Note: the PDK is modified. The flow below ran on IHP SG13G2 with a modified .lib file, in which the cells' delays, pin capacitances and power were randomly rescaled. The results are therefore not those of the original IHP SG13G2. The other PDK files (.lef, .gds, wire RC) are unchanged.

$ cat config.mk
export PLATFORM = ihp-sg13g2
export DESIGN_NAME = disp_source_arbiter
export DESIGN_NICKNAME = d
export VERILOG_FILES = /design/src/rtl/disp_source_arbiter.sv
export SDC_FILE = /design/constraint.sdc
export NUM_CORES = 1
export LEC_CHECK = 0
export BUFFER_PORTS_ARGS = -buffer_cell sg13g2_buf_2
export CAP_MARGIN = 40
export CORE_ASPECT_RATIO = 1.25
export CORE_UTILIZATION = 49
export DETAILED_ROUTE_END_ITERATION = 8
export LIB_FILES = /design/modified/sg13g2_stdcell_typ_1p20V_25C.lib
export PLACE_DENSITY = 0.85
export REMOVE_ABC_BUFFERS = 1
export SYNTH_ARGS = -nofsm -noshare
export SYNTH_HDL_FRONTEND = slang
export SYNTH_SLANG_ARGS = --single-unit
$ cat constraint.sdc
create_clock -name sys_clk -period 1 [get_ports sys_clk]
set_clock_uncertainty 0.2 [all_clocks]
set_input_delay 0.1 -clock sys_clk [delete_from_list [all_inputs] [get_ports sys_clk]]
set_output_delay 0.1 -clock sys_clk [all_outputs]
set_load 0.1 [all_outputs]
$ cat src/rtl/disp_source_arbiter.sv
// Round-robin arbiter that hands the 4-digit display to one of three BCD
// sources for a fixed dwell, snapshotting the winner's value on each grant.
//
// state | meaning
// ------+---------------------------------------------------------------
// IDLE  | no owner, src_grant = 0, data_bcd keeps the last shown value
// HOLD  | one source owns the display, dwell counter running
module disp_source_arbiter #(
    parameter int unsigned HOLD_MAX = 26'd50_000_000
) (
    input  logic        sys_clk,
    input  logic        sys_rst_n,
    input  logic [2:0]  src_req,
    input  logic [15:0] src0_data,
    input  logic [15:0] src1_data,
    input  logic [15:0] src2_data,
    output logic [15:0] data_bcd,
    output logic [2:0]  src_grant,
    output logic        data_upd
);

    localparam int unsigned CW = (HOLD_MAX > 1) ? $clog2(HOLD_MAX) : 1;
    localparam logic [CW-1:0] LAST_CNT = CW'(HOLD_MAX - 1);

    typedef enum logic {
        IDLE = 1'b0,
        HOLD = 1'b1
    } state_t;

    state_t        state, state_n;
    logic [CW-1:0] cnt, cnt_n;
    logic [1:0]    last, last_n;
    logic [2:0]    grant_n;
    logic [15:0]   data_n;
    logic          upd_n;

    logic          win_found;
    logic [1:0]    win_idx;
    logic [15:0]   win_data;
    logic          owner_req;
    logic          dwell_end;
    logic          load;

    // Round-robin search starting one past the last owner, wrapping 0,1,2.
    always_comb begin
        win_found = 1'b0;
        win_idx   = 2'd0;
        for (int k = 1; k <= 3; k++) begin
            int unsigned cand;
            cand = (32'(last) + 32'(k)) % 3;
            if (!win_found && src_req[cand]) begin
                win_found = 1'b1;
                win_idx   = 2'(cand);
            end
        end
        case (win_idx)
            2'd0:    win_data = src0_data;
            2'd1:    win_data = src1_data;
            default: win_data = src2_data;
        endcase
    end

    // Next-state and next-output logic; an owner dropping its request ends the dwell early.
    always_comb begin
        state_n   = state;
        cnt_n     = cnt;
        last_n    = last;
        grant_n   = src_grant;
        data_n    = data_bcd;
        upd_n     = 1'b0;
        load      = 1'b0;
        owner_req = |(src_req & src_grant);
        dwell_end = !owner_req || (cnt == LAST_CNT);
        case (state)
            IDLE: begin
                if (win_found) load = 1'b1;
            end
            HOLD: begin
                if (dwell_end) begin
                    if (win_found) begin
                        load = 1'b1;
                    end else begin
                        state_n = IDLE;
                        grant_n = 3'b000;
                        cnt_n   = '0;
                    end
                end else begin
                    cnt_n = cnt + CW'(1);
                end
            end
            default: state_n = IDLE;
        endcase
        if (load) begin
            state_n = HOLD;
            grant_n = 3'(3'b001 << win_idx);
            data_n  = win_data;
            upd_n   = 1'b1;
            last_n  = win_idx;
            cnt_n   = '0;
        end
    end

    // State and registered outputs; pointer resets to 2 so source 0 is favoured first.
    always_ff @(posedge sys_clk or negedge sys_rst_n) begin
        if (!sys_rst_n) begin
            state     <= IDLE;
            cnt       <= '0;
            last      <= 2'd2;
            src_grant <= 3'b000;
            data_bcd  <= 16'h0000;
            data_upd  <= 1'b0;
        end else begin
            state     <= state_n;
            cnt       <= cnt_n;
            last      <= last_n;
            src_grant <= grant_n;
            data_bcd  <= data_n;
            data_upd  <= upd_n;
        end
    end

endmodule

$ cat ihp-sg13g2_excerpts/config.mk
# From ihp-sg13g2/config.mk (excerpt)
# The design's config.mk overrides what is set with ?=.
export DONT_USE_CELLS += \
sg13g2_lgcp_1 \
sg13g2_sighold \
sg13g2_slgcp_1 \
sg13g2_dfrbp_2
export CORE_MARGIN ?= 17.5
export PLACE_DENSITY ?= 0.65
export MIN_ROUTING_LAYER    ?= Metal2
export MAX_ROUTING_LAYER    ?= Metal5
$ cat ihp-sg13g2_excerpts/tech.lef
# From ihp-sg13g2/lef/sg13g2_tech.lef (excerpt)
LAYER Metal2
  TYPE ROUTING ;
  DIRECTION VERTICAL ;
  PITCH 0.48 ;
  WIDTH 0.20 ;
END Metal2
LAYER Metal3
  TYPE ROUTING ;
  DIRECTION HORIZONTAL ;
  PITCH 0.42 ;
  WIDTH 0.20 ;
END Metal3
LAYER Metal4
  TYPE ROUTING ;
  DIRECTION VERTICAL ;
  PITCH 0.48 ;
  WIDTH 0.20 ;
END Metal4
LAYER Metal5
  TYPE ROUTING ;
  DIRECTION HORIZONTAL ;
  PITCH 0.42 ;
  WIDTH 0.20 ;
END Metal5
# From ihp-sg13g2/lef/sg13g2_stdcell.lef (excerpt)
SITE CoreSite
  CLASS CORE ;
  SIZE 0.48 BY 3.78 ;
END CoreSite
$ cat ihp-sg13g2_excerpts/setRC.tcl
# From ihp-sg13g2/setRC.tcl (excerpt)
# Resistance in kohm and capacitance in pF, per um of wire. Final timing uses extracted values instead.
set_layer_rc -layer Metal2 -resistance 2.53519E-03 -capacitance 1.69121E-04
set_layer_rc -layer Metal3 -resistance 1.54329E-03 -capacitance 1.82832E-04
set_layer_rc -layer Metal4 -resistance 6.31424E-04 -capacitance 1.66454E-04
set_layer_rc -layer Metal5 -resistance 6.84051E-04 -capacitance 8.57431E-05
set_wire_rc -signal -resistance 2.07259E-03 -capacitance 1.73072E-04
set_wire_rc -clock -resistance 2.48603E-03 -capacitance 1.44812E-04
$ cat ihp-sg13g2_excerpts/modified/cells.lib
/* modified .lib: these are not the original PDK's values */
/* An excerpt, not the whole library; the values are the modified ones that the flow read. It holds,
   for a selection of cell families, the type with the most instances after synthesis (run 1). It
   also covers part of the worst setup path after layout (run 1). Some of that path's arcs have
   their delay table, with only the index points near the path's slews and loads. The other tables
   are samples, cut to their first index points. Other cells, attributes and tables are omitted. */
/* /design/modified/sg13g2_stdcell_typ_1p20V_25C.lib (modified) */
library (sg13g2_stdcell_typ_1p20V_25C) {
  delay_model : table_lookup;
  capacitive_load_unit (1,pf);
  leakage_power_unit : "1pW";
  time_unit : "1ns";
  voltage_unit : "1V";
  nom_voltage : 1.2;
  power_lut_template (POWER_7x7ds1) {
    variable_1 : input_transition_time;
    variable_2 : total_output_net_capacitance;
  }
  lu_table_template (TIMING_DELAY_7x7ds1) {
    variable_1 : input_net_transition;
    variable_2 : total_output_net_capacitance;
  }
  power_lut_template (passive_POWER_7x1ds1) {
    variable_1 : input_transition_time;
  }
  cell (sg13g2_a22oi_1) {
    area : 10.8486;
    cell_leakage_power : 136.088;
    pin (Y) {
      direction : "output";
      function : "!((A1*A2)+(B1*B2))";
      timing () {
        related_pin : "A1";
        timing_sense : negative_unate;
        timing_type : combinational;
        cell_rise (TIMING_DELAY_7x7ds1) {
          index_1 ("0.0186, 0.0966, 0.174");
          index_2 ("0.001, 0.0234, 0.039");
          values ( \
            "0.0432602, 0.14844, 0.220593", \
            "0.0656224, 0.175085, 0.247536", \
            "0.0789204, 0.197263, 0.270362" \
          );
        }
      }
    }
    pin (A1) {
      direction : "input";
      capacitance : 0.00384848;
      rise_capacitance : 0.00381991;
      fall_capacitance : 0.00387705;
    }
    pin (A2) {
      direction : "input";
      capacitance : 0.00383866;
      rise_capacitance : 0.00390235;
      fall_capacitance : 0.00377497;
    }
    pin (B1) {
      direction : "input";
      capacitance : 0.00376696;
      rise_capacitance : 0.00393706;
      fall_capacitance : 0.00359687;
    }
    pin (B2) {
      direction : "input";
      capacitance : 0.00373908;
      rise_capacitance : 0.0038177;
      fall_capacitance : 0.00366048;
    }
  }
  cell (sg13g2_and2_1) {
    area : 9.072;
    cell_leakage_power : 202.287;
    pin (X) {
      direction : "output";
      function : "(A*B)";
      timing () {
        related_pin : "A";
        timing_sense : positive_unate;
        timing_type : combinational;
        cell_rise (TIMING_DELAY_7x7ds1) {
          index_1 ("0.0186, 0.0966, 0.174");
          index_2 ("0.001, 0.0234, 0.039");
          values ( \
            "0.0391155, 0.0796984, 0.105483", \
            "0.0581074, 0.0992645, 0.125004", \
            "0.0705705, 0.112215, 0.138088" \
          );
        }
      }
    }
    pin (A) {
      direction : "input";
      capacitance : 0.00292394;
      rise_capacitance : 0.00292603;
      fall_capacitance : 0.00292185;
    }
    pin (B) {
      direction : "input";
      capacitance : 0.00291654;
      rise_capacitance : 0.00297792;
      fall_capacitance : 0.00285515;
    }
  }
  cell (sg13g2_buf_1) {
    area : 7.2576;
    cell_leakage_power : 172.095;
    pin (X) {
      direction : "output";
      function : "A";
    }
    pin (A) {
      direction : "input";
      capacitance : 0.00296504;
      rise_capacitance : 0.00300348;
      fall_capacitance : 0.00292661;
    }
  }
  cell (sg13g2_buf_2) {
    area : 9.072;
    pin (X) {
      direction : "output";
      function : "A";
      timing () {
        related_pin : "A";
        timing_sense : positive_unate;
        timing_type : combinational;
        cell_fall (TIMING_DELAY_7x7ds1) {
          index_1 ("0.0186, 0.0966");
          index_2 ("0.001, 0.0468, 0.078");
          values ( \
            "0.0445648, 0.0894746, 0.115125", \
            "0.07105, 0.116909, 0.142622" \
          );
        }
      }
    }
    pin (A) {
      direction : "input";
      capacitance : 0.00343123;
      rise_capacitance : 0.00348853;
      fall_capacitance : 0.00337393;
    }
  }
  cell (sg13g2_dfrbpq_1) {
    area : 48.9888;
    cell_leakage_power : 469.675;
    pin (Q) {
      direction : "output";
      function : "IQ";
    }
    pin (CLK) {
      direction : "input";
      capacitance : 0.00304665;
      rise_capacitance : 0.00326629;
      fall_capacitance : 0.0027904;
      internal_power () {
        rise_power (passive_POWER_7x1ds1) {
          index_1 ("0.0186, 0.0966");
          values ( \
            "0.0101631, 0.00980766" \
          );
        }
      }
    }
    pin (D) {
      direction : "input";
      capacitance : 0.00156158;
      rise_capacitance : 0.00155048;
      fall_capacitance : 0.00157269;
    }
    pin (RESET_B) {
      direction : "input";
      capacitance : 0.00559533;
      rise_capacitance : 0.00560625;
      fall_capacitance : 0.00558622;
    }
    ff (IQ,IQN) {
      clear : "RESET_B'";
      clocked_on : "CLK";
      next_state : "D";
    }
  }
  cell (sg13g2_dfrbpq_2) {
    area : 50.8032;
    pin (Q) {
      direction : "output";
      function : "IQ";
      timing () {
        related_pin : "CLK";
        timing_sense : non_unate;
        timing_type : rising_edge;
        cell_rise (TIMING_DELAY_7x7ds1) {
          index_1 ("0.0186, 0.0966");
          index_2 ("0.001, 0.0468, 0.078");
          values ( \
            "0.149056, 0.212928, 0.251696", \
            "0.182475, 0.246339, 0.285077" \
          );
        }
      }
    }
    pin (CLK) {
      direction : "input";
      capacitance : 0.00305697;
      rise_capacitance : 0.00327698;
      fall_capacitance : 0.00280028;
    }
    pin (D) {
      direction : "input";
      capacitance : 0.00156561;
      rise_capacitance : 0.00155466;
      fall_capacitance : 0.00157656;
    }
    pin (RESET_B) {
      direction : "input";
      capacitance : 0.00564379;
      rise_capacitance : 0.00565519;
      fall_capacitance : 0.0056343;
    }
    ff (IQ,IQN) {
      clear : "RESET_B'";
      clocked_on : "CLK";
      next_state : "D";
    }
  }
  cell (sg13g2_inv_1) {
    area : 5.4432;
    cell_leakage_power : 49.1425;
    pin (Y) {
      direction : "output";
      function : "!(A)";
      timing () {
        related_pin : "A";
        timing_sense : negative_unate;
        timing_type : combinational;
        cell_rise (TIMING_DELAY_7x7ds1) {
          index_1 ("0.0186, 0.0966");
          index_2 ("0.001, 0.0234, 0.039");
          values ( \
            "0.0160405, 0.0662196, 0.0999469", \
            "0.0310701, 0.0993556, 0.134427" \
          );
        }
      }
    }
    pin (A) {
      direction : "input";
      capacitance : 0.00352696;
      rise_capacitance : 0.00359062;
      fall_capacitance : 0.00346332;
    }
  }
  cell (sg13g2_mux2_1) {
    area : 18.144;
    cell_leakage_power : 226.632;
    pin (X) {
      direction : "output";
      function : "(!S*A0)+(S*A1)";
      timing () {
        related_pin : "A1";
        timing_sense : positive_unate;
        timing_type : combinational;
        cell_rise (TIMING_DELAY_7x7ds1) {
          index_1 ("0.0186, 0.0966, 0.174");
          index_2 ("0.001, 0.0234, 0.039");
          values ( \
            "0.0436465, 0.0868374, 0.112584", \
            "0.0630592, 0.107215, 0.133054", \
            "0.0760752, 0.121722, 0.147642" \
          );
        }
      }
      internal_power () {
        related_pin : "S";
        rise_power (POWER_7x7ds1) {
          index_1 ("0.0186, 0.0966, 0.174");
          index_2 ("0.001, 0.0234");
          values ( \
            "0.00544606, 0.00567442", \
            "0.00539126, 0.00560804", \
            "0.00537254, 0.00554684" \
          );
        }
      }
    }
    pin (A0) {
      direction : "input";
      capacitance : 0.00308641;
      rise_capacitance : 0.00313354;
      fall_capacitance : 0.00303927;
    }
    pin (A1) {
      direction : "input";
      capacitance : 0.00320192;
      rise_capacitance : 0.00324886;
      fall_capacitance : 0.00315498;
    }
    pin (S) {
      direction : "input";
      capacitance : 0.00560584;
      rise_capacitance : 0.00565721;
      fall_capacitance : 0.00555447;
    }
  }
  cell (sg13g2_nand2_1) {
    area : 7.2576;
    cell_leakage_power : 57.6844;
    pin (Y) {
      direction : "output";
      function : "!(A*B)";
    }
    pin (A) {
      direction : "input";
      capacitance : 0.00303023;
      rise_capacitance : 0.00307402;
      fall_capacitance : 0.00298643;
    }
    pin (B) {
      direction : "input";
      capacitance : 0.00312703;
      rise_capacitance : 0.00325083;
      fall_capacitance : 0.00300321;
    }
  }
  cell (sg13g2_nand3_1) {
    area : 9.072;
    pin (Y) {
      direction : "output";
      function : "!(A*B*C)";
      timing () {
        related_pin : "C";
        timing_sense : negative_unate;
        timing_type : combinational;
        cell_rise (TIMING_DELAY_7x7ds1) {
          index_1 ("0.0966, 0.174");
          index_2 ("0.001, 0.0234");
          values ( \
            "0.0382872, 0.086547", \
            "0.0491534, 0.108623" \
          );
        }
      }
    }
    pin (A) {
      direction : "input";
      capacitance : 0.00302376;
      rise_capacitance : 0.00306153;
      fall_capacitance : 0.00298599;
    }
    pin (B) {
      direction : "input";
      capacitance : 0.00315996;
      rise_capacitance : 0.00327066;
      fall_capacitance : 0.00304927;
    }
    pin (C) {
      direction : "input";
      capacitance : 0.00312813;
      rise_capacitance : 0.00325526;
      fall_capacitance : 0.00300099;
    }
  }
  cell (sg13g2_nor2_1) {
    area : 7.2576;
    cell_leakage_power : 68.8265;
    pin (Y) {
      direction : "output";
      function : "!(A+B)";
    }
    pin (A) {
      direction : "input";
      capacitance : 0.00361841;
      rise_capacitance : 0.00358449;
      fall_capacitance : 0.00365232;
    }
    pin (B) {
      direction : "input";
      capacitance : 0.00347368;
      rise_capacitance : 0.0035614;
      fall_capacitance : 0.00338595;
    }
  }
  cell (sg13g2_nor2b_2) {
    area : 12.7008;
    pin (Y) {
      direction : "output";
      function : "!(A+!B_N)";
      timing () {
        related_pin : "A";
        timing_sense : negative_unate;
        timing_type : combinational;
        cell_fall (TIMING_DELAY_7x7ds1) {
          index_1 ("0.0186, 0.0966");
          index_2 ("0.001, 0.0468, 0.078");
          values ( \
            "0.0136355, 0.0518241, 0.0763579", \
            "0.0267209, 0.0832402, 0.10977" \
          );
        }
      }
    }
    pin (A) {
      direction : "input";
      capacitance : 0.00674926;
      rise_capacitance : 0.0069353;
      fall_capacitance : 0.00656324;
    }
    pin (B_N) {
      direction : "input";
      capacitance : 0.00318976;
      rise_capacitance : 0.00324277;
      fall_capacitance : 0.00313674;
    }
  }
  cell (sg13g2_o21ai_1) {
    area : 9.072;
    cell_leakage_power : 91.1808;
    pin (Y) {
      direction : "output";
      function : "!((A1+A2)*B1)";
      timing () {
        related_pin : "A1";
        timing_sense : negative_unate;
        timing_type : combinational;
        cell_rise (TIMING_DELAY_7x7ds1) {
          index_1 ("0.0186, 0.0966");
          index_2 ("0.001, 0.0234, 0.039");
          values ( \
            "0.0574837, 0.192319, 0.284646", \
            "0.0819995, 0.220188, 0.312758" \
          );
        }
      }
    }
    pin (A1) {
      direction : "input";
      capacitance : 0.00364127;
      rise_capacitance : 0.00374131;
      fall_capacitance : 0.00354123;
    }
    pin (A2) {
      direction : "input";
      capacitance : 0.00360785;
      rise_capacitance : 0.00380974;
      fall_capacitance : 0.00340595;
    }
    pin (B1) {
      direction : "input";
      capacitance : 0.0034664;
      rise_capacitance : 0.00356359;
      fall_capacitance : 0.00336921;
    }
  }
  cell (sg13g2_or3_1) {
    area : 12.7008;
    cell_leakage_power : 104.854;
    pin (X) {
      direction : "output";
      function : "(A+B+C)";
      timing () {
        related_pin : "A";
        timing_sense : positive_unate;
        timing_type : combinational;
        cell_rise (TIMING_DELAY_7x7ds1) {
          index_1 ("0.0186, 0.0966, 0.174");
          index_2 ("0.001, 0.0234, 0.039");
          values ( \
            "0.035506, 0.0727084, 0.0967489", \
            "0.0579931, 0.0954124, 0.119431", \
            "0.0732814, 0.111301, 0.135299" \
          );
        }
      }
    }
    pin (A) {
      direction : "input";
      capacitance : 0.00378758;
      rise_capacitance : 0.00380302;
      fall_capacitance : 0.00377214;
    }
    pin (B) {
      direction : "input";
      capacitance : 0.00369034;
      rise_capacitance : 0.00374399;
      fall_capacitance : 0.00363668;
    }
    pin (C) {
      direction : "input";
      capacitance : 0.0035085;
      rise_capacitance : 0.00364911;
      fall_capacitance : 0.0033679;
    }
  }
  cell (sg13g2_xor2_1) {
    area : 14.5152;
    cell_leakage_power : 166.335;
    pin (X) {
      direction : "output";
      function : "(A^B)";
      timing () {
        related_pin : "A";
        timing_sense : non_unate;
        timing_type : combinational;
        cell_rise (TIMING_DELAY_7x7ds1) {
          index_1 ("0.0186, 0.0966, 0.174");
          index_2 ("0.001, 0.0234");
          values ( \
            "0.0463937, 0.150627", \
            "0.0689983, 0.176776", \
            "0.0828315, 0.198788" \
          );
        }
      }
      internal_power () {
        related_pin : "B";
        rise_power (POWER_7x7ds1) {
          index_1 ("0.0186, 0.0966");
          index_2 ("0.001, 0.0234, 0.039");
          values ( \
            "0.00497244, 0.00467945, 0.00452797", \
            "0.0044848, 0.00444595, 0.00434809" \
          );
        }
      }
    }
    pin (A) {
      direction : "input";
      capacitance : 0.00689432;
      rise_capacitance : 0.00697638;
      fall_capacitance : 0.00681226;
    }
    pin (B) {
      direction : "input";
      capacitance : 0.00616273;
      rise_capacitance : 0.00626012;
      fall_capacitance : 0.00606534;
    }
  }
}
The following results are with the modified .lib, not the original.
Cells and area after synthesis (run 1), for the excerpt's cell types --
Instances and area:
- dfrbpq_1 | count 49, area of all instances 2400.5 um2
- nand2_1 | count 31, area of all instances 225.0 um2
- nand3_1 | count 30, area of all instances 272.2 um2
- nor2_1 | count 30, area of all instances 217.7 um2
- xor2_1 | count 22, area of all instances 319.3 um2
- mux2_1 | count 17, area of all instances 308.4 um2
- o21ai_1 | count 7, area of all instances 63.5 um2
- buf_1 | count 6, area of all instances 43.5 um2
- inv_1 | count 6, area of all instances 32.7 um2
- and2_1 | count 5, area of all instances 45.4 um2
- buf_2 | count 5, area of all instances 45.4 um2
- a22oi_1 | count 3, area of all instances 32.5 um2
- or3_1 | count 1, area of all instances 12.7 um2
- other types (15) | count 74, area of all instances 829.2 um2
- all cells | count 286, area of all instances 4848.0 um2

Worst setup path after layout (run 1), arc by arc --
With extracted wires. A load is pins plus wire; the timer also models wire resistance, so a delay can differ from the table's value at that load.
Start of the path: kind reg2reg, launch clock arrival 0.1826 ns
Arcs:
- dfrbpq_2 | arc CLK to Q, edges rise to rise, input wire delay 0.0000 ns, input slew 0.0449 ns, load 0.0341 pF, cell delay 0.2060 ns
- nor2b_2 | arc A to Y, edges rise to fall, input wire delay 0.0013 ns, input slew 0.0712 ns, load 0.0263 pF, cell delay 0.0499 ns
- buf_2 | arc A to X, edges fall to fall, input wire delay 0.0009 ns, input slew 0.0399 ns, load 0.0278 pF, cell delay 0.0779 ns
- o21ai_1 | arc A1 to Y, edges fall to rise, input wire delay 0.0006 ns, input slew 0.0399 ns, load 0.0182 pF, cell delay 0.1680 ns
- buf_2 | arc A to X, edges rise to rise, input wire delay 0.0003 ns, input slew 0.1785 ns, load 0.0556 pF, cell delay 0.1482 ns
- buf_8 | arc A to X, edges rise to rise, input wire delay 0.0003 ns, input slew 0.0882 ns, load 0.0448 pF, cell delay 0.0776 ns
- nand4_1 | arc C to Y, edges rise to fall, input wire delay 0.0014 ns, input slew 0.0271 ns, load 0.0108 pF, cell delay 0.0991 ns
- nand3_1 | arc C to Y, edges fall to rise, input wire delay 0.0002 ns, input slew 0.0986 ns, load 0.0116 pF, cell delay 0.0614 ns
- mux2_1 | arc A1 to X, edges rise to rise, input wire delay 0.0002 ns, input slew 0.0472 ns, load 0.0051 pF, cell delay 0.0587 ns
End of the path: arrival time 1.1348 ns, required time 0.8802 ns, setup slack -0.2546 ns

The following results are with the modified .lib, not the original.
==> results of run 1 <==
==> final timing paths <==
| path | endpoint | start | slack (ps) |
|---|---|---|---|
| max | data_bcd[11] | last[0] | -250 |
| min reg2reg | data_bcd[10] | data_bcd[10] | 60 |
| min | last[1] | src_req[0] | 40 |
| min in group asynchronous | cnt[16] | sys_rst_n | 180 |
| max reg2reg | data_bcd[11] | last[0] | -250 |
| max in group asynchronous | cnt[2] | sys_rst_n | 190 |
==> per-layer routing <==
metal   routed length (µm)  part of all wire (%)  global-route usage, %
Metal2                8950                    47                   36.2
Metal4                3010                    16                   2.11
Metal5                  19                 0.099                      0
Metal3                7260                    38                   14.8
==> power by group through the flow <==
stage	clock network, mW	registers (mW)	logic [mW]
floorplan	0	4.50	0.765
CTS	0.978	3.19	3.43
detailed placement	0	3.21	3.19
finish	1.03	3.27	4.24
global placement	0	3.20	3.11
global route	1.09	3.29	4.36
==> registers in the layout, indices dropped and copies added, names as in the netlist <==
| name | flops |
|---|---|
| data_bcd | 16 |
| cnt | 26 |
| last | 2 |
| data_upd | 1 |
| state | 1 |
| src_grant | 3 |
==> cell families after synthesis <==
kind of cell	Yosys count	synth area share, %
XOR/XNOR	25	7.49
multiplexers	17	6.36
AO/OA/AOI/OAI	14	3.03
flip-flops	49	49.5
AND/OR/NAND/NOR	162	30.4
buffers and inverters	19	3.22
==> tightest hold or removal path, cell delays in order <==
cell,delay (ps)
buf_2,80
nand2_1,40
a21oi_1,60
nand2_1,50
a22oi_1,60
==> cell type report <==
type / count / area, µm²
timing repair buffer: 247 / 2870
inverter: 7 / 52.6
multi-input combinational: 218 / 2420
clock buffer: 16 / 194
sequential: 49 / 2420
fill: 275 / 1720
==> cell usage in the layout (no fill, tap or decap), types with 2 or more instances in the layout <==
| cell | count |
|---|---|
| a221oi_1 | 2 |
| a22oi_1 | 3 |
| and2_1 | 4 |
| and3_1 | 3 |
| and4_1 | 3 |
| buf_1 | 76 |
| buf_16 | 5 |
| buf_2 | 105 |
| buf_4 | 12 |
| buf_8 | 14 |
| dfrbpq_1 | 37 |
| dfrbpq_2 | 12 |
| dlygate4sd3_1 | 51 |
| inv_1 | 5 |
| mux2_1 | 17 |
| nand2_1 | 29 |
| nand2_2 | 2 |
| nand2b_1 | 18 |
| nand3_1 | 30 |
| nand4_1 | 29 |
| nor2_1 | 7 |
| nor2_2 | 23 |
| nor3_1 | 3 |
| nor4_2 | 4 |
| o21ai_1 | 7 |
| xnor2_1 | 3 |
| xor2_1 | 22 |
==> repair_timing <==
item	4_1_cts	5_1_grt
setup buffers	13	12
hold buffers	51	0
resized for setup	33	44
pin swaps	36	43
endpoints found under the hold margin	25	0
setup endpoints to repair	47	48
==> per-stage QoR <==
stage / setup TNS [ps] / power (mW) / std cells / area, µm² / hold slack (ps)
final: -7510 / 8.53 / 537 / 7960 / 39.9
after global routing: -9010 / 8.74 / 537 / 7960 / 51.2
after CTS: -2780 / 7.60 / 527 / 7560 / -19.7
after detailed placement: -3820 / 6.40 / 447 / 6300 / 42.8
after global placement: -1830 / 6.31 / 447 / 6300 / 42.1
after floorplan: -16920 / 5.26 / 274 / 4740 / -16.0
==> run_results.csv, run 1 <==
group,metric,value,unit
yosys,ys_ff_latch,49,
power,intPower,5.04,mW
run_status,outcome,"finished with violations",
yosys,ys.flop_type,"dfrbpq_1",
cells_and_area,final_util,82.2,%
clocking,clk_latency,180,ps
power,p_seq_share,38.3,%
cells_and_area,areaGrowthSynthToFinish,64.2,%
worst_setup_path,path_depth,8,
worst_setup_path,cp_top_family,"buffers and inverters",
worst_setup_path,crit_type,"reg2reg",
place,preCtsSetupSlack,-117,ps
worst_setup_path,path_max_fanout,8,
floorplanning,die_area,18100,µm²
power,p_switching,3.50,mW
worst_setup_path,cp_common_cell,"buf_2",
yosys,synth_common_cells,"dfrbpq_1 (49), nand2_1 (31), nand3_1 (30), nor2_1 (30), nand4_1 (29)",
worst_setup_path,cpPeakStageDelay,210,ps
yosys,ys_seq_area_share,49.5,%
worst_setup_path,critPathArrivalTime,1130,ps
grt,grt_pass1_wl,24700,µm
floorplanning,rows,29,
routing,vias_per_cell,7.00,
grt,first_global_vias,3247,
timing,timing.final.ws_setup,-255,ps
worst_setup_path,rr_worst_depth,8,
place,dp_hpwl,9090,µm
worst_setup_path,critPathBufInv,3,
floorplanning,die_h,146,µm
routing,wl,19200,µm
floorplanning,io_pins,73,
floorplanning,chipWidth,124,µm
timing,drv_fanout,0,
hold_path,hp-class,"in2reg",
routing,ant_nets,0,
timing,finalCritPeriodShare,125,%
place,io_buffers,72,
timing,rsz0062_at_grt,"true",
yosys,syn_inst,286,
grt,antenna_found_initial,0,
run_status,violations,"negative setup slack",
timing,final-hold-violation-count,0,
run,drv_cap,0,
timing,tightest_slew,182,ps
clocking,cts_root_buf,"buf_4",
routing,drc,0,
timing,setup_violations,48,
clocking,cts_sinks,49,
worst_setup_path,path_cells,"nor2b_2 > buf_2 > o21ai_1 > buf_2 > buf_8 > nand4_1 > nand3_1 > mux2_1",
floorplanning,start_util,50.1,%
worst_setup_path,start_kind,"flop",
clocking,numCtsBuffers,9,
routing,vias,3758,
worst_setup_path,cp_data_required_time,880,ps
power,powerDensity,1070,nW/µm²
cells_and_area,diodes,0,
yosys,synth_top_area_share,49.5,%
routing,route.detailed.wl_per_inst,35.8,µm
worst_setup_path,critPathCaptureType,"flop",
floorplanning,placeableCoreArea,9680,µm²
power,combPwrFrac,49.6,%
yosys,yosys_warnings,1,
yosys,syn_area_per_cell,17.0,µm²
yosys,syn_area,4850,µm²
grt,grt_start_max_net_pins,9,
timing,fmax,797,MHz
grt,globalRouteOverflowTotal,0,
power,netSwitchingFraction,41.0,%
power,p_leak,258,nW
hold_path,whs_path_depth,5,
yosys,synth_top_area_cell,"dfrbpq_1",
worst_setup_path,critPathSlowestCell,"dfrbpq_2",
clocking,cts_tree,"built",
place,gp_congestion,0.582,
timing,relSlewSlack,92.7,%
cells_and_area,final_layout_size_suffix_gt1_share,33.9,%
yosys,yosysMostFrequentCell,"dfrbpq_1",
yosys,synth.top_cells.by_area,"dfrbpq_1 (50%), xor2_1 (6.6%), nand4_1 (6.5%)",
clocking,clk_pin_slew_worst_paths,40,ps
cells_and_area,layout.nets,585,
grt,grt_use_total,12.5,%
routing,dr.pass1.iters,5,
timing,min_period,1250,ps
floorplanning,tap_cells,0,
clocking,htreeDepth,3,
clocking,cts_buffer_depth,2,
routing,drtIter0Drc,492,
power,vdd_ir_drop_max,15.2,mV
yosys,yosysUniqueCellTypes,28,
timing,drv_slew,0,
power,clkPwrFrac,12.1,%
Note: power is estimated with default switching activity, not from simulation.
==> run 2, diff against run 1 <==
--- a/config.mk
+++ b/config.mk
@@ -8,10 +8,11 @@
 export BUFFER_PORTS_ARGS = -buffer_cell sg13g2_buf_2
 export CAP_MARGIN = 40
 export CORE_ASPECT_RATIO = 1.25
-export CORE_UTILIZATION = 49
+export CORE_MARGIN = 20
+export CORE_UTILIZATION = 54
 export DETAILED_ROUTE_END_ITERATION = 8
 export LIB_FILES = /design/modified/sg13g2_stdcell_typ_1p20V_25C.lib
-export PLACE_DENSITY = 0.85
+export PLACE_DENSITY = 0.89
 export REMOVE_ABC_BUFFERS = 1
 export SYNTH_ARGS = -nofsm -noshare
 export SYNTH_HDL_FRONTEND = slang
==> constraint.sdc (replaced) <==
create_clock -name sys_clk -period 1.2 [get_ports sys_clk]
set_clock_uncertainty 0.2 [all_clocks]
set_input_delay 0.12 -clock sys_clk [delete_from_list [all_inputs] [get_ports sys_clk]]
set_output_delay 0.12 -clock sys_clk [all_outputs]
set_load 0.1 [all_outputs]
The following results are with the modified .lib, not the original.
==> run 2 against run 1 <==
The flow still finishes with violations (negative setup slack). Via count down 12%. Setup slack better by 240 ps. Register-to-register slack better by 240 ps. Hold slack better by 0.77 ps. Maximum frequency up 3.4%. Power down 26%. Design area down 12%. Cell count down 12%. Combinational power down 34%. Largest cell class is now sequential cells.
==> run_results.csv, run 2 (synthesis gave the netlist of run 1 again) <==
group,metric,value,unit
worst_setup_path,worstReg2RegStart,"last[0]",
worst_setup_path,cp_data_required_time,1080,ps
worst_setup_path,start_kind,"flop",
worst_setup_path,critPathCaptureType,"flop",
cells_and_area,top_register,"cnt",
clocking,cts_sinks,49,
worst_setup_path,rr_worst_depth,7,
place,gp_congestion,0.574,
cells_and_area,areaGrowthSynthToFinish,44.5,%
timing,setup_violations,2,
grt,first_global_vias,2902,
power,vdd_ir_drop_max,6.64,mV
floorplanning,die_h,146,µm
power,netSwitchingFraction,41.5,%
timing,drv_slew,0,
power,p_switching,2.62,mW
floorplanning,die_area,18200,µm²
worst_setup_path,startpoint,"last[0]",
timing,timing.final.ws_setup,-13.3,ps
floorplanning,io_pins,73,
power,p_leak,222,nW
cells_and_area,layout.nets,521,
worst_setup_path,path_cells,"nor2b_1 > a221oi_1 > buf_2 > buf_8 > nand2b_1 > nand3_1 > mux2_1",
worst_setup_path,crit_path_end,"data_bcd[9]",
floorplanning,chipWidth,125,µm
routing,drc,0,
cells_and_area,diodes,0,
timing,drv_fanout,0,
timing,finalSetupTns,-22.9,ps
place,io_buffers,72,
clocking,cts_tree,"built",
cells_and_area,final_common_cell,"buf_2",
power,clkPwrFrac,13.1,%
run_status,outcome,"finished with violations",
worst_setup_path,cpPeakStageDelay,210,ps
clocking,numCtsBuffers,9,
timing,finalCritPeriodShare,101,%
cells_and_area,largest_reg_flops,26,
place,dp_hpwl,8350,µm
routing,drtIter0Drc,455,
worst_setup_path,critPathArrivalTime,1090,ps
worst_setup_path,rrSetupSlack,-10,ps
grt,antenna_found_initial,0,
grt,grt_start_max_net_pins,9,
grt,grt_use_total,10.7,%
place,postPlaceCellArea,5780,µm²
routing,wl,16200,µm
cells_and_area,layout_common_cells,"buf_2 (89), dlygate4sd3_1 (52), dfrbpq_1 (44)",
timing,min_period,1210,ps
routing,dr.pass1.iters,5,
routing,vias_per_cell,6.96,
floorplanning,tap_cells,0,
timing,tightest_slew,203,ps
hold_path,hp-class,"in2reg",
timing,worst_hold_slack,40.6,ps
power,intPower,3.70,mW
cells_and_area,final_layout_size_suffix_gt1_share,24.7,%
worst_setup_path,path_max_fanout,8,
grt,globalRouteOverflowTotal,0,
floorplanning,placeableCoreArea,8620,µm²
floorplanning,start_util,56.2,%
routing,vias,3293,
power,p_seq_share,43.0,%
run_status,violations,"negative setup slack",
grt,grt_pass1_wl,21500,µm
floorplanning,rows,27,
worst_setup_path,critPathSlowestCell,"dfrbpq_1",
power,powerDensity,904,nW/µm²
clocking,clk_latency,180,ps
routing,ant_nets,0,
clocking,htreeDepth,3,
clocking,cts_root_buf,"buf_4",
worst_setup_path,crit_type,"reg2reg",
cells_and_area,top_regs,"cnt (26), data_bcd (16), src_grant (3)",
run,drv_cap,0,
timing,relSlewSlack,91.9,%
clocking,cts_buffer_depth,2,
cells_and_area,design_area,7000,µm²
worst_setup_path,r2r_end,"data_bcd[9]",
timing,final-hold-violation-count,0,
power,combPwrFrac,43.9,%
clocking,clk_pin_slew_worst_paths,40,ps
timing,fmax,824,MHz
routing,route.detailed.wl_per_inst,34.2,µm
run 2: cell count changes in the layout (fill, tap and decap cells not counted), moves of 2 or more:
cell / change
nand2_1: +2
buf_1: -34
buf_8: -11
nor2_2: -23
buf_16: -5
nand2_2: -2
nor2_1: +23
dfrbpq_1: +7
dfrbpq_2: -7
buf_2: -16
run 2: through the flow:
step | worst slack, ps | instances | total power [mW] | util [%]
4_1_cts | 33.9 | 459 | 6.03 | 79.3
3_3_place_gp | 69.6 | 390 | 5.07 | 67.0
3_5_place_dp | 41.4 | 390 | 5.12 | 67.0
2_1_floorplan | -207 | 274 | 4.39 | -
5_1_grt | -30.1 | 473 | 6.48 | 81.2
6_report | -13.3 | 473 | 6.33 | 81.2
run 2: cell type report:
class                   count  area (µm²)
multi-input cells         218        2330
inverters                   7        45.4
flip-flops and latches     49        2410
fillers                   247        1620
repair buffers            183        2030
clock buffers              16         194
run 2: power groups by stage:
stage,logic [mW],registers (mW),clock network (mW)
2_1_floorplan,0.637,3.75,0
3_3_place_gp,2.41,2.67,0
3_5_place_dp,2.43,2.69,0
4_1_cts,2.55,2.67,0.819
5_1_grt,2.86,2.73,0.894
6_report,2.78,2.72,0.831
run 2: per-layer routing:
layer	wire length, µm	track usage [%]	vias up
Metal5	69	0	-
Metal4	2370	0.949	11
Metal3	6390	14.7	354
Metal2	7330	28.9	1513
Metal1	-	-	1415
run 2: worst max-delay path, delay by kind of cell (launching register included):
kind	cells	cell delay [ps]
buffers and inverters	2	220
flip-flops	1	210
multiplexers	1	80
AO/OA/AOI/OAI	1	190
AND/OR/NAND/NOR	3	210
run 2: worst min-delay path by stage:
stage / from / end / slack (ps) / cells after the start
finish: src_req[0] / cnt[0] / 40 / 5
global route: src_req[0] / cnt[0] / 50 / 5
CTS: src_req[0] / cnt[0] / 10 / 5
detailed placement: data_bcd[5] / data_bcd[5] / 40 / 1
global placement: data_bcd[11] / data_bcd[11] / 40 / 1
floorplan: src_req[1] / src_grant[1] / 4 / 2
run 2: timing repair:
| item | in CTS | in global routing |
|---|---|---|
| setup buffers | 0 | 14 |
| hold buffers | 53 | 0 |
| hold endpoints to repair | 24 | 0 |
| resized for setup | 0 | 14 |
| endpoints found under the setup margin | 0 | 36 |
